File: config.mk
export PLATFORM = ihp-sg13g2
export DESIGN_NAME = fifo_ctrl
export DESIGN_NICKNAME = d
export VERILOG_FILES = /design/src/rtl/fifo_ctrl.sv
export SDC_FILE = /design/constraint.sdc
export NUM_CORES = 1
export LEC_CHECK = 0
export BUFFER_PORTS_ARGS = -buffer_cell sg13g2_buf_2
export CAP_MARGIN = 0
export CORE_ASPECT_RATIO = 1.1
export CORE_MARGIN = 25
export CORE_UTILIZATION = 45
export CTS_CLUSTER_DIAMETER = 50
export CTS_CLUSTER_SIZE = 7
export DETAILED_ROUTE_END_ITERATION = 7
export PLACE_DENSITY = 0.74
export SYNTH_ARGS = -nofsm -noshare
export SYNTH_HDL_FRONTEND = slang
export SYNTH_SLANG_ARGS = --single-unit
export TNS_END_PERCENT = 100
File: constraint.sdc
create_clock -name clk -period 3.45 [get_ports clk]
set_input_delay 0.345 -clock clk [delete_from_list [all_inputs] [get_ports clk]]
set_output_delay 0.345 -clock clk [all_outputs]
set_load 0.005 [all_outputs]
File: src/rtl/fifo_ctrl.sv
// -----------------------------------------------------------------------------
// fifo_ctrl
//   Pointer/flag controller for an external MEM_LENGHT x N FIFO storage array.
//   Converts push/pop requests into write/read addresses and enables for the
//   memory and keeps the occupancy count plus full/empty/almost flags. No data
//   passes through this block.
//
//   Optional feature macro: FIFO_ERROR_FLAGS_EN
//     defined   -> fifo_error port exists; sticky flag set by a rejected push
//                  while full or a rejected pop while empty, cleared by reset.
//     undefined -> no fifo_error port; rejected requests are dropped silently.
//
// Ports
//   clk, reset        clock; synchronous active-high reset
//   push, pop         producer write request / consumer read request
//   almost_full_thr   almost_full when count >= thr (latched in ST_INIT only)
//   almost_empty_thr  almost_empty when count <= thr (latched in ST_INIT only)
//   write_enable      to memory, combinational (push accepted)
//   read_enable       to memory, combinational (pop accepted)
//   write_addr        to memory, registered write pointer
//   read_addr         to memory, registered read pointer
//   fifo_count        registered occupancy 0..MEM_LENGHT
//   full, empty       registered flags decoded from the next FSM state
//   almost_full/empty registered threshold compares on the next count
//   fifo_error        sticky error flag (FIFO_ERROR_FLAGS_EN only)
// -----------------------------------------------------------------------------
module fifo_ctrl #(
  parameter int MEM_LENGHT = 8,
  parameter int ADDR_W     = 3,
  parameter int CNT_W      = 4
) (
  input  logic              clk,
  input  logic              reset,
  input  logic              push,
  input  logic              pop,
  input  logic [CNT_W-1:0]  almost_full_thr,
  input  logic [CNT_W-1:0]  almost_empty_thr,
  output logic              write_enable,
  output logic              read_enable,
  output logic [ADDR_W-1:0] write_addr,
  output logic [ADDR_W-1:0] read_addr,
  output logic [CNT_W-1:0]  fifo_count,
  output logic              full,
  output logic              empty,
  output logic              almost_full,
`ifdef FIFO_ERROR_FLAGS_EN
  output logic              almost_empty,
  output logic              fifo_error
`else
  output logic              almost_empty
`endif
);

  typedef enum logic [1:0] {
    ST_INIT  = 2'd0,
    ST_EMPTY = 2'd1,
    ST_MID   = 2'd2,
    ST_FULL  = 2'd3
  } state_t;

  localparam logic [CNT_W-1:0] LP_FULL_CNT = CNT_W'(MEM_LENGHT);

  state_t            r_state;
  state_t            w_next_state;
  logic [ADDR_W-1:0] r_wr_ptr;
  logic [ADDR_W-1:0] r_rd_ptr;
  logic [CNT_W-1:0]  r_count;
  logic [CNT_W-1:0]  r_af_thr;
  logic [CNT_W-1:0]  r_ae_thr;
  logic              r_full;
  logic              r_empty;
  logic              r_af;
  logic              r_ae;

  logic              w_wr_ok;
  logic              w_rd_ok;
  logic [CNT_W-1:0]  w_next_count;
  logic [CNT_W-1:0]  w_af_thr;
  logic [CNT_W-1:0]  w_ae_thr;

  // Acceptance. Gating with reset keeps the memory enables quiet while the
  // block is being reset, even though the state is only cleared at the edge.
  // In ST_FULL the pointers are equal, so a simultaneous push is refused to
  // avoid writing the slot being read; in ST_EMPTY the pop is refused so there
  // is no read-through of the word being written.
  always_comb begin
    w_wr_ok = push & ~reset & (r_state != ST_FULL)  & (r_state != ST_INIT);
    w_rd_ok = pop  & ~reset & (r_state != ST_EMPTY) & (r_state != ST_INIT);
  end

  always_comb begin
    w_next_count = r_count + CNT_W'(w_wr_ok) - CNT_W'(w_rd_ok);
    if (w_next_count == '0)
      w_next_state = ST_EMPTY;
    else if (w_next_count == LP_FULL_CNT)
      w_next_state = ST_FULL;
    else
      w_next_state = ST_MID;
  end

  // The thresholds are being latched on the INIT edge, so the flags computed
  // on that same edge must use the live inputs rather than the stale latches.
  always_comb begin
    w_af_thr = (r_state == ST_INIT) ? almost_full_thr  : r_af_thr;
    w_ae_thr = (r_state == ST_INIT) ? almost_empty_thr : r_ae_thr;
  end

`ifdef FIFO_ERROR_FLAGS_EN
  logic r_err;
  logic w_err_evt;

  // A push refused only because the FIFO is full, or a pop refused only
  // because it is empty. Requests during ST_INIT are ignored entirely.
  always_comb begin
    w_err_evt = ~reset & ((push & (r_state == ST_FULL)) |
                          (pop  & (r_state == ST_EMPTY)));
  end

  always_ff @(posedge clk) begin
    if (reset)
      r_err <= 1'b0;
    else if (w_err_evt)
      r_err <= 1'b1;
  end

  assign fifo_error = r_err;
`endif

  // FSM plus all registered outputs. Every flag follows next_count so it is
  // valid the cycle after the accepted operation.
  always_ff @(posedge clk) begin
    if (reset) begin
      r_state  <= ST_INIT;
      r_wr_ptr <= '0;
      r_rd_ptr <= '0;
      r_count  <= '0;
      r_af_thr <= '0;
      r_ae_thr <= '0;
      r_full   <= 1'b0;
      r_empty  <= 1'b1;
      r_af     <= 1'b0;
      r_ae     <= 1'b1;
    end else begin
      case (r_state)
        ST_INIT: begin
          r_af_thr <= almost_full_thr;
          r_ae_thr <= almost_empty_thr;
          r_state  <= ST_EMPTY;
        end
        default: r_state <= w_next_state;
      endcase

      // Power-of-two depth: pointers wrap naturally at ADDR_W bits.
      if (w_wr_ok) r_wr_ptr <= r_wr_ptr + 1'b1;
      if (w_rd_ok) r_rd_ptr <= r_rd_ptr + 1'b1;

      r_count <= w_next_count;
      r_full  <= (w_next_state == ST_FULL);
      r_empty <= (w_next_state == ST_EMPTY);
      r_af    <= (w_next_count >= w_af_thr);
      r_ae    <= (w_next_count <= w_ae_thr);
    end
  end

  assign write_enable = w_wr_ok;
  assign read_enable  = w_rd_ok;
  assign write_addr   = r_wr_ptr;
  assign read_addr    = r_rd_ptr;
  assign fifo_count   = r_count;
  assign full         = r_full;
  assign empty        = r_empty;
  assign almost_full  = r_af;
  assign almost_empty = r_ae;

endmodule

Word-level counts from Yosys, hierarchy flattened
Cells that the tools add are included.

Output and inout bits: 16. Bits of input ports: 12. Flip-flop bits (word level): 24. Logic and storage cells: 38.

Equal/unequal tests: 5. Bitwise gates (word level): 7. Order comparisons: 2. Muxes and demuxes: 5. Add/subtract/negate cells: 4. Reduce and logical (&&, ||, !) cells: 4.

Operator list (count): $mux 4 (2); $add 3x1->3 const B (2); $and 1x1->1 (6); $add 4x1->4 (1); $eq 4x4->1 const B (1); $ge 4x4->1 (1); $le 4x4->1 (1); $logic_not 4->1 (1); $sub 4x1->4 (1); $eq 2x1->1 const B (1); $eq 2x2->1 const B (1); $logic_not 2->1 (1); $mux 1 (2); $mux 2 (1); $ne 2x1->1 const B (1); $ne 2x2->1 const B (1); $reduce_bool 2->1 (1); $reduce_or 2->1 (1); $not 1->1 (1).

Longest topological paths before layout
Gate-level depths: netlist of run 1.

Word-level depth: 10. Mapped depth: 8. Gate-level depth less buffers: 7.

Least setup slack after synthesis of run 1
Ideal clock, no wire load.

Path kind: input -> register. Start point: input reset. End point: register r_ae (netlist: almost_empty). Arrival time: 1244 ps. Library setup time: 139 ps. Required time: 3311 ps. Stages on the path: 8. Setup slack: 2067 ps. Buffers on the path: 1. Cells stage by stage: buf_8 nand3b_1 nor2_2 xnor2_1 xnor2_1 nor3_1 or3_1 a221oi_1.

Word-level cells in the longest chain between the ends: 7. Elaborated cells on any way between the ends: 10. Classes of those cells: 2 x add/sub; 1 x order compare; 7 x bitwise.

Ends and longest elaborated chain: start, declared (RTL line 33) `input logic reset,`; $not 1->1 (RTL line 87, 88); $and 1x1->1 (3 in series) (RTL line 87) `w_wr_ok = push & ~reset & (r_state != ST_FULL) & (r_state != ST_INIT);`; $add 4x1->4 (RTL line 92) `w_next_count = r_count + CNT_W'(w_wr_ok) - CNT_W'(w_rd_ok);`; $sub 4x1->4 (RTL line 92); $le 4x4->1 (RTL line 161) `r_ae <= (w_next_count <= w_ae_thr);`; end signal, assigned (RTL line 161); end, declared (RTL line 73) `logic r_ae;`.

Several ways; a longest one is shown, not always the timed one. A chain may end at the register's enable or synchronous reset.

Worst setup path after layout of run 1
Ends and elaborated chain as after synthesis.

==> flow_results.org, run 1 <==
** Worst setup path
- The critical path contains buffers and inverters numbering 3 combined.
- By instance count, the cell type seen most on the critical path is sg13g2_a221oi_1.
- The worst setup path is launched from a primary input.
- Walking the worst path, the cells encountered are buf_2 > buf_1 > nand3b_1 > inv_1 > a22oi_1 > xor2_1 > a221oi_1 > a221oi_1.
- Delay of the slowest cell on the worst path :: 0.25 ns
- Startpoint of the worst register-to-register path :: r_state[1]
- The critical path is of the in2reg type.
- On the critical path, the stage with the largest delay is an instance of sg13g2_xor2_1.
- STA puts the critical path data arrival time at 1.62 ns.
- In this run the worst path has a maximum fanout of 8.
- Critical path's top delay family :: compound AO/OA/AOI/OAI gates
- Required time of the worst setup path :: between 3 and 4 ns
- Endpoint kind of the worst setup timing path :: flip-flop
- The critical path starts at reset.

** Timing
- Tightest Pin Transition :: just over 0.3 ns
- Timing would allow up to 637 MHz.
- Worst Clk Skew :: between 0.005 and 0.006 ns
- Across all setup checks in the final design, the least slack found is roughly 1.9 ns.
- Setup violators final :: 0
- Setup TNS :: 0 ns
- Max-fanout violation count :: 0
- Final worst-path cycle share :: roughly 46%
- Counting I/O delays and the setup requirement, the final critical path takes 1.57 ns.
- Slew headroom :: 87.9%
- The count of endpoints failing hold in the final timing report is 0.
- Setup repair after global routing missed its margin :: no
- Pins over their slew limit :: 0

** Floorplan
- Die Wd :: 117 um
- The floorplan step set the die height to 124 um.
- Row generation in the floorplan step produced 19 rows.
- Tap cells :: 0
- The initial utilization of the core area, before any placement, comes to 46.9%.
- Area of the die :: 14600 um2
- Number of ports placed on the die boundary :: 28
- Area inside the core boundary :: 4790 um2

** Logic synthesis
- The synthesized netlist contains 26 unique library cells.
- Most area-consuming cells after synthesis :: sg13g2_dfrbpq_1 (52%), sg13g2_mux2_1 (7.3%), sg13g2_nor2_1 (6.1%)
- Yosys warning count :: 1
- Ranking of synthesized cells by instance count :: sg13g2_dfrbpq_1 (24), sg13g2_nor2_1 (19), sg13g2_and2_1 (9), sg13g2_mux2_1 (9), sg13g2_xor2_1 (7)
- By instance count, the leading cell after synthesis is sg13g2_dfrbpq_1.
- Summing every instance area after synthesis gives 2250 um2.
- Average footprint of a synthesized cell :: 18.0 um2
- Yosys top cell area share :: 52.3%
- After synthesis the netlist holds a flip-flop and latch count of 24.
- Primary FF master, synth :: sg13g2_dfrbpq_1
- Synthesis handed over a netlist of 125 instances.
- Of the synthesized area, sequential elements account for between 50% and 60%.
- Summed over all instances, the cell type with the most area after synthesis is sg13g2_dfrbpq_1.

** Place
- Before CTS, the worst setup slack after placement is 1.75 ns.
- Once detailed placement completed, the half-perimeter wirelength came to 3.38 mm.
- Cell count after placement :: 176
- Last weighted congestion value of the routability-driven placer :: 0.520
- Number of I/O port buffers :: 27

** Clock network
- Clock tree synthesis inserted a total of 5 buffers.
- In this run, post-CTS repair resized a total of 0 instances.
- The clock passes through at most 2 buffers.
- Clock-pin transition on the worst setup and hold timing paths :: 0.04 ns
- For this design, the sink count on the clock tree is 24.
- Clock insertion delay at the later pin of the skew report :: roughly 0.19 ns
- Clk Tree Root Cell :: sg13g2_buf_4
- The H-tree generated during clock tree synthesis spans 2 levels.
- TritonCTS built the clock tree.
- Buffers inserted to repair hold after CTS numbered 0.
- Buffers added to address setup during post-CTS repair amount to 0.

** Min path
- The worst hold path belongs to the class reg2reg.
- In this run the most critical hold path is launched from read_addr[2].

** GRT
- For this run, the total global-route usage over all layers was measured as 4.23%.
- Total overflow reported by the global router :: 0
- First-pass GRT wire length :: 6.72 mm
- Maximum number of pins on one net before global-route repair :: 9
- The number of global-route vias before repair is 986.
- Number of antenna violations at the first check in global routing :: 0

** Finish
- Fraction of final layout cells sized beyond drive strength 1 :: between 10% and 20%
- Number of antenna cells inserted :: 0
- Final cell count without fillers :: around 180
- In the final layout, the multi-input gates occupy 998 um2.
- The area growth from synthesis to layout is 21.1%.
- The layout has 300 filler cells.
- FF+latch area :: about 1200 um2
- NumNets Final :: ~200

** Route
- Summed over all layers, the routed wires come to 4.24 mm.
- For this block, wires on Metal2 add up to ~2.5 mm.
- Summed over all nets, wire length on Metal4 after detailed routing comes to 102 um.
- Remaining antenna violation count after routing :: 0
- Total via count in the routed design :: 960
- Violation count after the first detailed-route iteration :: between 80 and 90
- Detailed-routed wire length on Metal3 :: roughly 1.7 mm
- DR pass1 iterations :: 4
- Via/cell ratio :: 5.30
- Detail-routed net length per standard cell :: 23.4 um
- In the routed design, unresolved DRC markers number 0.

** Flow run
- Max-cap violations :: 0

** Power and ir drop
- Worst supply voltage drop on vdd :: 0.00245 V
- Summed over all cells, the static leakage comes to 134 nW.
- Post-layout power :: ~580 uW
- Power per standard cell area :: around 210 nW/um2

** Status
- The run finished with clean final reports.
tightest hold or removal path, delay by kind of cell (launching register included):
family / cells / cell delay (ns)
xor gates and xnor gates: 1 / 0.08
and+or+nand+nor: 1 / 0.03
DFF: 1 / 0.19
report_power, final:
group	internal [mW]	switching, mW	total (mW)
Combinational	0.0333	0.0375	0.0707
Clock	0.0534	0.0571	0.111
Sequential	0.394	0.00581	0.400
Total	0.481	0.100	0.581
layer usage:
| layer | global-route usage, % | vias up | share of wire (%) |
|---|---|---|---|
| Metal5 | 0 | - | 0 |
| Metal4 | 0 | 0 | 2.4 |
| Metal3 | 5.84 | 23 | 39 |
| Metal2 | 11.8 | 402 | 58 |
| Metal1 | - | 535 | - |
cells by family after synthesis:
logic type	Yosys count	synth area share (%)
buf+inv	8	2.99
compound gates	16	7.74
simple gates	55	21.6
mux	9	7.26
flops	24	52.3
other cells	1	0.323
xor+xnor	12	7.75
registers in the layout, summed over array words and instances (netlist names):
| register | count |
|---|---|
| r_ae_thr | 4 |
| read_addr | 3 |
| r_af_thr | 4 |
| r_state | 2 |
| write_addr | 3 |
| almost_full | 1 |
| empty | 1 |
| fifo_count | 4 |
| almost_empty | 1 |
| full | 1 |
layout make-up:
type	instances	share of cell area, %
repair buffers	32	10.3
flip-flops and latches	24	43.2
multi-input cells	92	36.6
inverters	4	0.799
tie cells	24	6.40
clock buffers	5	2.66
worst paths after layout:
path                       end  slack [ns]  depth (start not counted)
setup reg to reg  almost_empty        2.00                          6
hold reg to reg   read_addr[2]        0.33                          2
hold / removal    read_addr[2]        0.33                          2
setup / recovery  almost_empty        1.88                          8
metrics by stage:
step | cell area, um2 | utilization, % | hold WS, ns
after floorplan | 2410 | - | 0.306
after detailed placement | 2650 | 55.3 | 0.323
final | 2720 | 56.8 | 0.335
after CTS | 2720 | 56.8 | 0.339
after global placement | 2650 | 55.3 | 0.331
after global routing | 2720 | 56.8 | 0.355
placed cells by master, fill, tap and decap left out:
master | synthesis | final
sg13g2_a21oi_1 | 4 | 4
sg13g2_nand3_1 | 1 | 1
sg13g2_a221oi_1 | 3 | 3
sg13g2_xnor2_1 | 5 | 5
sg13g2_o21ai_1 | 3 | 3
sg13g2_inv_1 | 4 | 4
sg13g2_nor4_1 | 1 | 1
sg13g2_buf_4 | 0 | 5
sg13g2_nand2_1 | 4 | 4
sg13g2_buf_2 | 0 | 27
sg13g2_or3_1 | 1 | 1
sg13g2_xor2_1 | 7 | 7
sg13g2_a22oi_1 | 5 | 5
sg13g2_buf_1 | 3 | 5
sg13g2_mux2_1 | 9 | 9
sg13g2_and3_1 | 2 | 2
sg13g2_nor2_1 | 19 | 19
sg13g2_dfrbpq_1 | 24 | 24
sg13g2_nand2b_1 | 3 | 3
sg13g2_nor2b_1 | 5 | 5
sg13g2_nand3b_1 | 1 | 1
sg13g2_and4_1 | 2 | 2
sg13g2_and2_1 | 9 | 9
sg13g2_a21o_1 | 1 | 1
sg13g2_tiehi | 1 | 24
sg13g2_nor2_2 | 1 | 1
sg13g2_nor3_1 | 6 | 6
No activity file was read; power rests on OpenSTA's default activity.
==> inputs of run 2 (changes only) <==
--- a/config.mk
+++ b/config.mk
@@ -5,6 +5,7 @@
 export SDC_FILE = /design/constraint.sdc
 export NUM_CORES = 1
 export LEC_CHECK = 0
+export ABC_AREA = 1
 export BUFFER_PORTS_ARGS = -buffer_cell sg13g2_buf_2
 export CAP_MARGIN = 0
 export CORE_ASPECT_RATIO = 1.1
@@ -13,7 +14,7 @@
 export CTS_CLUSTER_DIAMETER = 50
 export CTS_CLUSTER_SIZE = 7
 export DETAILED_ROUTE_END_ITERATION = 7
-export PLACE_DENSITY = 0.74
+export PLACE_DENSITY = 0.73
 export SYNTH_ARGS = -nofsm -noshare
 export SYNTH_HDL_FRONTEND = slang
 export SYNTH_SLANG_ARGS = --single-unit
==> constraint.sdc (replaced) <==
create_clock -name clk -period 1.64 [get_ports clk]
set_input_delay 0.164 -clock clk [delete_from_list [all_inputs] [get_ports clk]]
set_output_delay 0.164 -clock clk [all_outputs]
set_load 0.005 [all_outputs]
==> flow_results.org, run 2 <==
** Logic synthesis
- Summing every instance area after synthesis gives 2330 um2.
- Cells after Synth :: ~160
- Ranked by total cell area, the synthesized netlist is headed by sg13g2_dfrbpq_1 (50%), sg13g2_nand2_1 (10%), sg13g2_nor2_1 (6.8%).
- Synthesis instantiated 22 different standard cells from the library.
- Seq/Total Area, Yosys :: between 50% and 60%
- The synthesized design devotes to its leading area cell type between 50% and 60% of total area.
- For this run, the number of Yosys warnings is 1.
- Most common cell in the synthesized netlist :: sg13g2_nand2_1
- Yosys reg bits :: 24
- Among all flip-flop cells after synthesis, the most frequent one is sg13g2_dfrbpq_1.
- Synth area leader :: sg13g2_dfrbpq_1
- By count the netlist is led by sg13g2_nand2_1 (33), sg13g2_dfrbpq_1 (24), sg13g2_nor2_1 (22).
- Average footprint of a synthesized cell :: around 15 um2

** Clock network
- Post-CTS setup buffer count :: 0
- Number of hold buffers added after CTS :: 0
- TritonCTS clock tree :: built
- Clock buffers created by TritonCTS :: 5
- Clk Tree Root Cell :: sg13g2_buf_4
- H-tree depth :: 2
- Number of cells upsized or downsized after cts :: 0
- Number of sinks handled by clock tree synthesis :: 24
- The clock passes through at most 2 buffers.
- Clock-pin transition on the worst setup and hold timing paths :: 0.04 ns
- At the later pin of the worst-skew pair, clock insertion delay measures 0.19 ns.

** Min path
- Worst hold endpoint :: r_af_thr[1]
- Hold Crit Depth :: 3
- Tightest Hold Check Type :: in2reg
- Launch point of the worst hold path :: almost_full_thr[1]

** Route
- Via/cell ratio :: around 5
- Remaining antenna violation count after routing :: 0
- Drt drc :: 0
- After the first detailed-routing iteration, the DRC count stood at 57.
- Total Metal4 wirelength after detailed routing :: 76 um
- Across all layers, the routed design uses 1079 vias.
- In the detailed route, the total length drawn on Metal3 is 1.71 mm.
- For this block, the routed nets add up to about 4.3 mm of wire.
- After detailed routing, the average wire length per cell comes to 19.9 um.
- Before antenna repair, the detailed router went through 4 iterations.
- After detailed routing, the wire length on Metal2 is between 2 and 2.5 mm.

** Worst setup path
- Kind of critical path :: reg2reg
- Kind of start point of the critical path :: flip-flop
- Critical path's top delay family :: simple AND/OR/NAND/NOR gates
- The largest single stage delay on the critical path is 0.23 ns.
- Among the stages of the critical path, the cell type that occurs most often is sg13g2_nand2_1.
- Data arrives at the worst endpoint at 1.42 ns.
- The worst register-to-register path ends at almost_full.
- For this design, the slowest cell found on the critical path is sg13g2_dfrbpq_1.
- Count of cells along the worst register-to-register path :: 11
- Required time of the worst setup path :: ~1.7 ns
- Reg2Reg Setup Slack :: 0.30 ns
- Together, buffers and inverters on the worst path number 1.
- Startpoint of the worst register-to-register path :: r_state[1]
- STA classifies the critical path endpoint as a flip-flop.
- Crit-path cells :: nand2_1 > nor2b_2 > nand3_1 > nand2_2 > nand3_1 > nand2_1 > nand2_1 > nand2_1 > inv_2 > o21ai_1 > nor2_1
- Maximum fanout along the worst path :: 6

** Timing
- Crit path time final :: 1.34 ns
- Derived from the worst setup path, the maximum achievable clock frequency is 745 MHz.
- Max-fanout violation count :: 0
- Worst Clk Skew :: about 0.0035 ns
- Setup TNS :: 0 ns
- The number of pins exceeding their max-slew limit in the final report came to 0.
- In this run the tightest slew margin relative to its limit is 93.0%.
- Setup repair after global routing missed its margin :: no
- Setup violators final :: 0
- Number of failing hold endpoints at the final stage :: 0
- Tightest Pin Transition :: roughly 0.18 ns
- After layout, the worst path uses 81.8% of the clock period.

** Finish
- Highest-count cells in the layout ignoring fill and taps :: sg13g2_nand2_1 (33), sg13g2_buf_2 (27), sg13g2_dfrbpq_1 (24), sg13g2_tiehi (24), sg13g2_nor2_1 (22)
- The library cell used most frequently in the layout, excluding fill and tap cells, is sg13g2_nand2_1.
- The post-route netlist has 22.0% of its cells at a drive strength greater than 1.
- For this run, the share of the core covered by cells in the final layout is 57.2%.
- Synthesis-to-finish area growth :: 20.1%
- NumNets Final :: 228
- Number of antenna cells inserted :: 0

** Floorplan
- Site row count :: 19
- Across the placement rows, the number of tap cells is 0.
- Number of ports placed on the die boundary :: 28
- The floorplan step set the die width to 119 um.
- The initial utilization of the core area, before any placement, comes to between 40% and 50%.
- In this run the vertical extent of the chip is 125 um.
- The die covers 14900 um2.
- The floorplan step defined a core boundary enclosing about 4900 um2.

** Flow run
- The tool flagged a number of max-cap violations equal to 0.

** Place
- Number of I/O port buffers :: 27
- Last weighted congestion value of the routability-driven placer :: 0.505
- After legalization and detailed placement, the total HPWL measured 3.55 mm.

** GRT
- Number of antenna violations at the first check in global routing :: 0
- Entering global routing, the biggest net connects 9 pins.
- Summed over all layers, the global routing overflow is 0.
- Global-route usage over all layers :: 4.13%
- The number of global-route vias before repair was 1087.
- The first global-routing pass estimated 6.68 mm of wire.

** Power and ir drop
- Worst supply voltage drop on vdd :: 0.00551 V
- Pleak :: 139 nW
- Power per standard cell area :: 691 nW/um2

** Status
- The run finished with clean final reports.
-- run 2: cells by family after synthesis --
group                     Yosys count  synth area share, %
buffers and inverters              18                 7.55
xor gates and xnor gates            2                 1.25
DFF                                24                 50.4
and+or+nand+nor                    95                 33.9
AOI/OAI and AO/OA                  15                 5.84
other                               1                0.311
muxes                               1                0.778
-- run 2: through the flow --
stage	worst slack [ns]	hold WS (ns)	total power, mW	cells	instance area [um2]
after global placement	0.311	0.276	1.68	209	2730
final	0.298	0.197	1.93	214	2800
after floorplan	0.467	0.270	1.52	179	2500
after detailed placement	0.240	0.290	1.71	209	2730
after global routing	0.162	0.196	2.07	214	2800
after CTS	0.309	0.189	1.95	214	2800
-- run 2: worst max-delay path by stage --
stage               cells after the start  slack, ns          end        from
global placement                       12       0.31  almost_full       reset
finish                                 11       0.30  almost_full  r_state[1]
CTS                                    10       0.31   r_state[0]  r_state[1]
floorplan                              12       0.47   r_state[1]       reset
global route                            9       0.16         full  r_state[1]
detailed placement                     12       0.24  almost_full       reset
-- run 2: per-layer routing --
metal | up-vias | share of wire, % | global-route usage, %
Metal1 | 600 | - | -
Metal2 | 462 | 58 | 11.2
Metal3 | 17 | 40 | 5.94
Metal4 | 0 | 1.8 | 0
Metal5 | - | 0 | 0
-- run 2: report_power, final --
part	internal, mW	switching [mW]	total [mW]
Sequential	0.993	0.0479	1.04
Clock	0.112	0.122	0.235
Combinational	0.260	0.398	0.659
-- run 2: cell type report --
cell class                      instances  area [um2]
Fill cell                             302        2100
Sequential cell                        24        1180
Multi-Input combinational cell        113         973
Timing Repair Buffer                   33         288
Tie cell                               24         174
Inverter                               15         116
Clock buffer                            5        72.6
-- run 2: worst min-delay path, stage by stage --
cell            delay (ns)
sg13g2_buf_2          0.06
sg13g2_a21oi_1        0.09
sg13g2_nor2_1         0.04
==> inputs of run 3 (changes only) <==
--- a/config.mk
+++ b/config.mk
@@ -14,7 +14,7 @@
 export CTS_CLUSTER_DIAMETER = 50
 export CTS_CLUSTER_SIZE = 7
 export DETAILED_ROUTE_END_ITERATION = 7
-export PLACE_DENSITY = 0.73
+export PLACE_DENSITY = 0.76
 export SYNTH_ARGS = -nofsm -noshare
 export SYNTH_HDL_FRONTEND = slang
 export SYNTH_SLANG_ARGS = --single-unit
==> constraint.sdc (replaced) <==
create_clock -name clk -period 1.1 [get_ports clk]
set_input_delay 0.11 -clock clk [delete_from_list [all_inputs] [get_ports clk]]
set_output_delay 0.11 -clock clk [all_outputs]
set_load 0.005 [all_outputs]
==> flow_results.org, run 3 (synthesis results as in run 2) <==
** Timing
- Pins over their slew limit :: 0
- For the pin with the worst max-slew slack, the measured transition is 0.197 ns.
- The max-fanout violation count came to 0.
- Setup repair after global routing could not meet its margin everywhere.
- In the finished design, the share of the clock period the worst path needs comes to 115%.
- Setup violators final :: 8
- Worst Clk Skew :: around 0.0045 ns
- Number of failing hold endpoints at the final stage :: 0
- Crit path time final :: 1.26 ns
- Slew headroom :: approximately 90%
- Final setup margin :: -0.163 ns
- Worst hold margin :: 0.145 ns
- Fmax :: 792 MHz

** Route
- Detailed routing inserted a total of between 1000 and 1500 vias.
- After detailed routing, the number of remaining DRC violations is 0.
- Remaining antenna violation count after routing :: 0
- After detailed routing, the average wire length per cell comes to between 15 and 20 um.
- After the first detailed-routing iteration, the DRC count stood at a little under 90.
- Total wire length :: 4.75 mm
- The first detailed-routing pass ran for 4 iterations.
- Using the TritonRoute via totals, the vias-per-cell ratio works out to 4.88.

** Status
- The final reports fail on setup timing.
- The run finished, with violations left.

** Power and ir drop
- Cell internal power was estimated by the tool at 2.33 mW.
- Worst supply voltage drop on vdd :: 0.0183 V
- Net Sw Power :: 1.02 mW
- Sequential share of power :: roughly 46%
- In this run, the clock network consumes a little under an eighth of the power.
- Power per standard cell area :: 1040 nW/um2
- Pleak :: roughly 120 nW
- Logic gate share of total power :: 42.2%
- Net switching share of the total power :: 30.6%

** Worst setup path
- Critical path's top delay family :: simple AND/OR/NAND/NOR gates
- The worst setup path is launched from a flip-flop.
- The worst setup path is captured at a flip-flop.
- Critical path arrival :: 1.34 ns
- Delay of the slowest cell on the worst path :: 0.21 ns
- Slowest CP cell :: sg13g2_dfrbpq_2
- CP dominant cell by count :: sg13g2_nor2_2
- Maximum fanout along the worst path :: 4
- Kind of critical path :: reg2reg
- Data on the critical path is required at its endpoint by 1.18 ns.
- The number of buffers and inverters on the critical path is 3.
- The signal on the critical path passes through buf_1 > nor2_2 > nor3_2 > inv_2 > nor2_2 > nand2_2 > nand2_2 > nand2b_1 > nand2_2 > buf_2 > nor2_2 > nor2_2 > nor2_2 > nor2_1.

** Floorplan
- The core region is 4900 um2.
- Floorplan die height :: between 100 and 150 um
- Area of the die :: about 15000 um2
- Tap cells :: 0
- Starting utilization of the core area :: 47.6%
- Number of ports placed on the die boundary :: 28
- After floorplanning, the core was divided into 19 placement rows.
- The die is about 120 um wide.

** Place
- After legalization and detailed placement, the total HPWL measured 3.71 mm.
- The count of buffers added on input and output ports is 27.
- Timing analysis after detailed placement gives a worst setup slack of -0.215 ns.
- Last weighted congestion value of the routability-driven placer :: roughly 0.49
- Cell count after placement :: 241

** Clock network
- Clock latency on the worst-skew pair, taken at its later pin, is between 0.15 and 0.2 ns.
- The longest clock path from root to sink contains 2 buffers.
- Clock-pin transition on the worst setup and hold timing paths :: 0.04 ns
- The H-tree was split into 2 levels.
- Number of sinks handled by clock tree synthesis :: 24
- The root buffer cell chosen for the clock tree is sg13g2_buf_4.
- TritonCTS clock tree :: built
- Number of hold buffers added after CTS :: 0
- Clock buffers created by TritonCTS :: 5

** Finish
- Leaving out fill and tap cells, the most frequent cell in the layout is sg13g2_buf_1.
- The repair_antennas step left the layout with diodes totalling 0.
- Highest-count cells in the layout ignoring fill and taps :: sg13g2_buf_1 (40), sg13g2_buf_2 (32), sg13g2_tiehi (24)
- The post-route netlist has 32.0% of its cells at a drive strength greater than 1.
- Fill cells in the final layout number between 200 and 300.
- The area growth from synthesis to layout is 38.7%.
- For this run, the post-layout net count is 267.
- Final cell count without fillers :: 256

** Flow run
- Across the run, the number of max-cap violations was 0.

** GRT
- Global routing consumed, over all layers together, 4.58% of the routing resources.
- Total overflow reported by the global router :: 0
- Maximum number of pins on one net before global-route repair :: 9
- The initial antenna violation count is 0.
- The first global-routing pass estimated 7.47 mm of wire.
- Via count of the first global-routing pass :: 1233

** Min path
- In this run the worst hold path is classified as in2reg.
==> run 3: final timing paths <==
kind,from,end,slack (ns),cells after the start
max,r_state[1],almost_full,-0.16,14
min,almost_empty_thr[2],r_ae_thr[2],0.14,3
max reg2reg,r_state[1],almost_full,-0.16,14
min reg2reg,read_addr[2],read_addr[2],0.29,1
==> run 3: cell type report <==
class,count,area [um2],area share (%)
timing repair buffer,72,602,18.6
clock buffer,8,94.3,2.92
multi-input combinational,113,1070,32.9
sequential,24,1180,36.4
tie,24,174,5.39
inverter,15,120,3.70
==> run 3: tightest hold or removal path, delay by kind of cell <==
family	cells	cell delay (ns)
AOI/OAI and AO/OA	1	0.09
buffers and inverters	1	0.06
and+or+nand+nor	1	0.04
==> run 3: metal layers <==
layer / GRT usage (%) / up-vias / wire length, um
Metal1: - / 685 / -
Metal2: 12.1 / 535 / 2700
Metal3: 6.76 / 29 / 1880
Metal4: 0.126 / 0 / 175
Metal5: 0 / - / 0
==> run 3: repair_timing <==
item                       CTS  global route
setup buffers                5             6
setup endpoints to repair    8            14
resized for setup           13            21
pin swaps                    9            12
==> run 3: power by group through the flow <==
stage               combinational (mW)  sequential [mW]  clock [mW]
detailed placement                1.15             1.56           0
finish                            1.42             1.55       0.387
floorplan                        0.719             1.56           0
global placement                  1.10             1.56           0
global route                      1.59             1.56       0.445
CTS                               1.28             1.55       0.405
==> run 3: through the flow <==
step	setup TNS [ns]	instance area [um2]	util [%]	power, mW
2_1_floorplan	-0.0409	2500	-	2.27
3_3_place_gp	-0.698	2970	60.6	2.66
3_5_place_dp	-1.19	2970	60.6	2.71
4_1_cts	-0.543	3150	64.4	3.23
5_1_grt	-1.95	3230	66.0	3.60
6_report	-0.970	3230	66.0	3.35
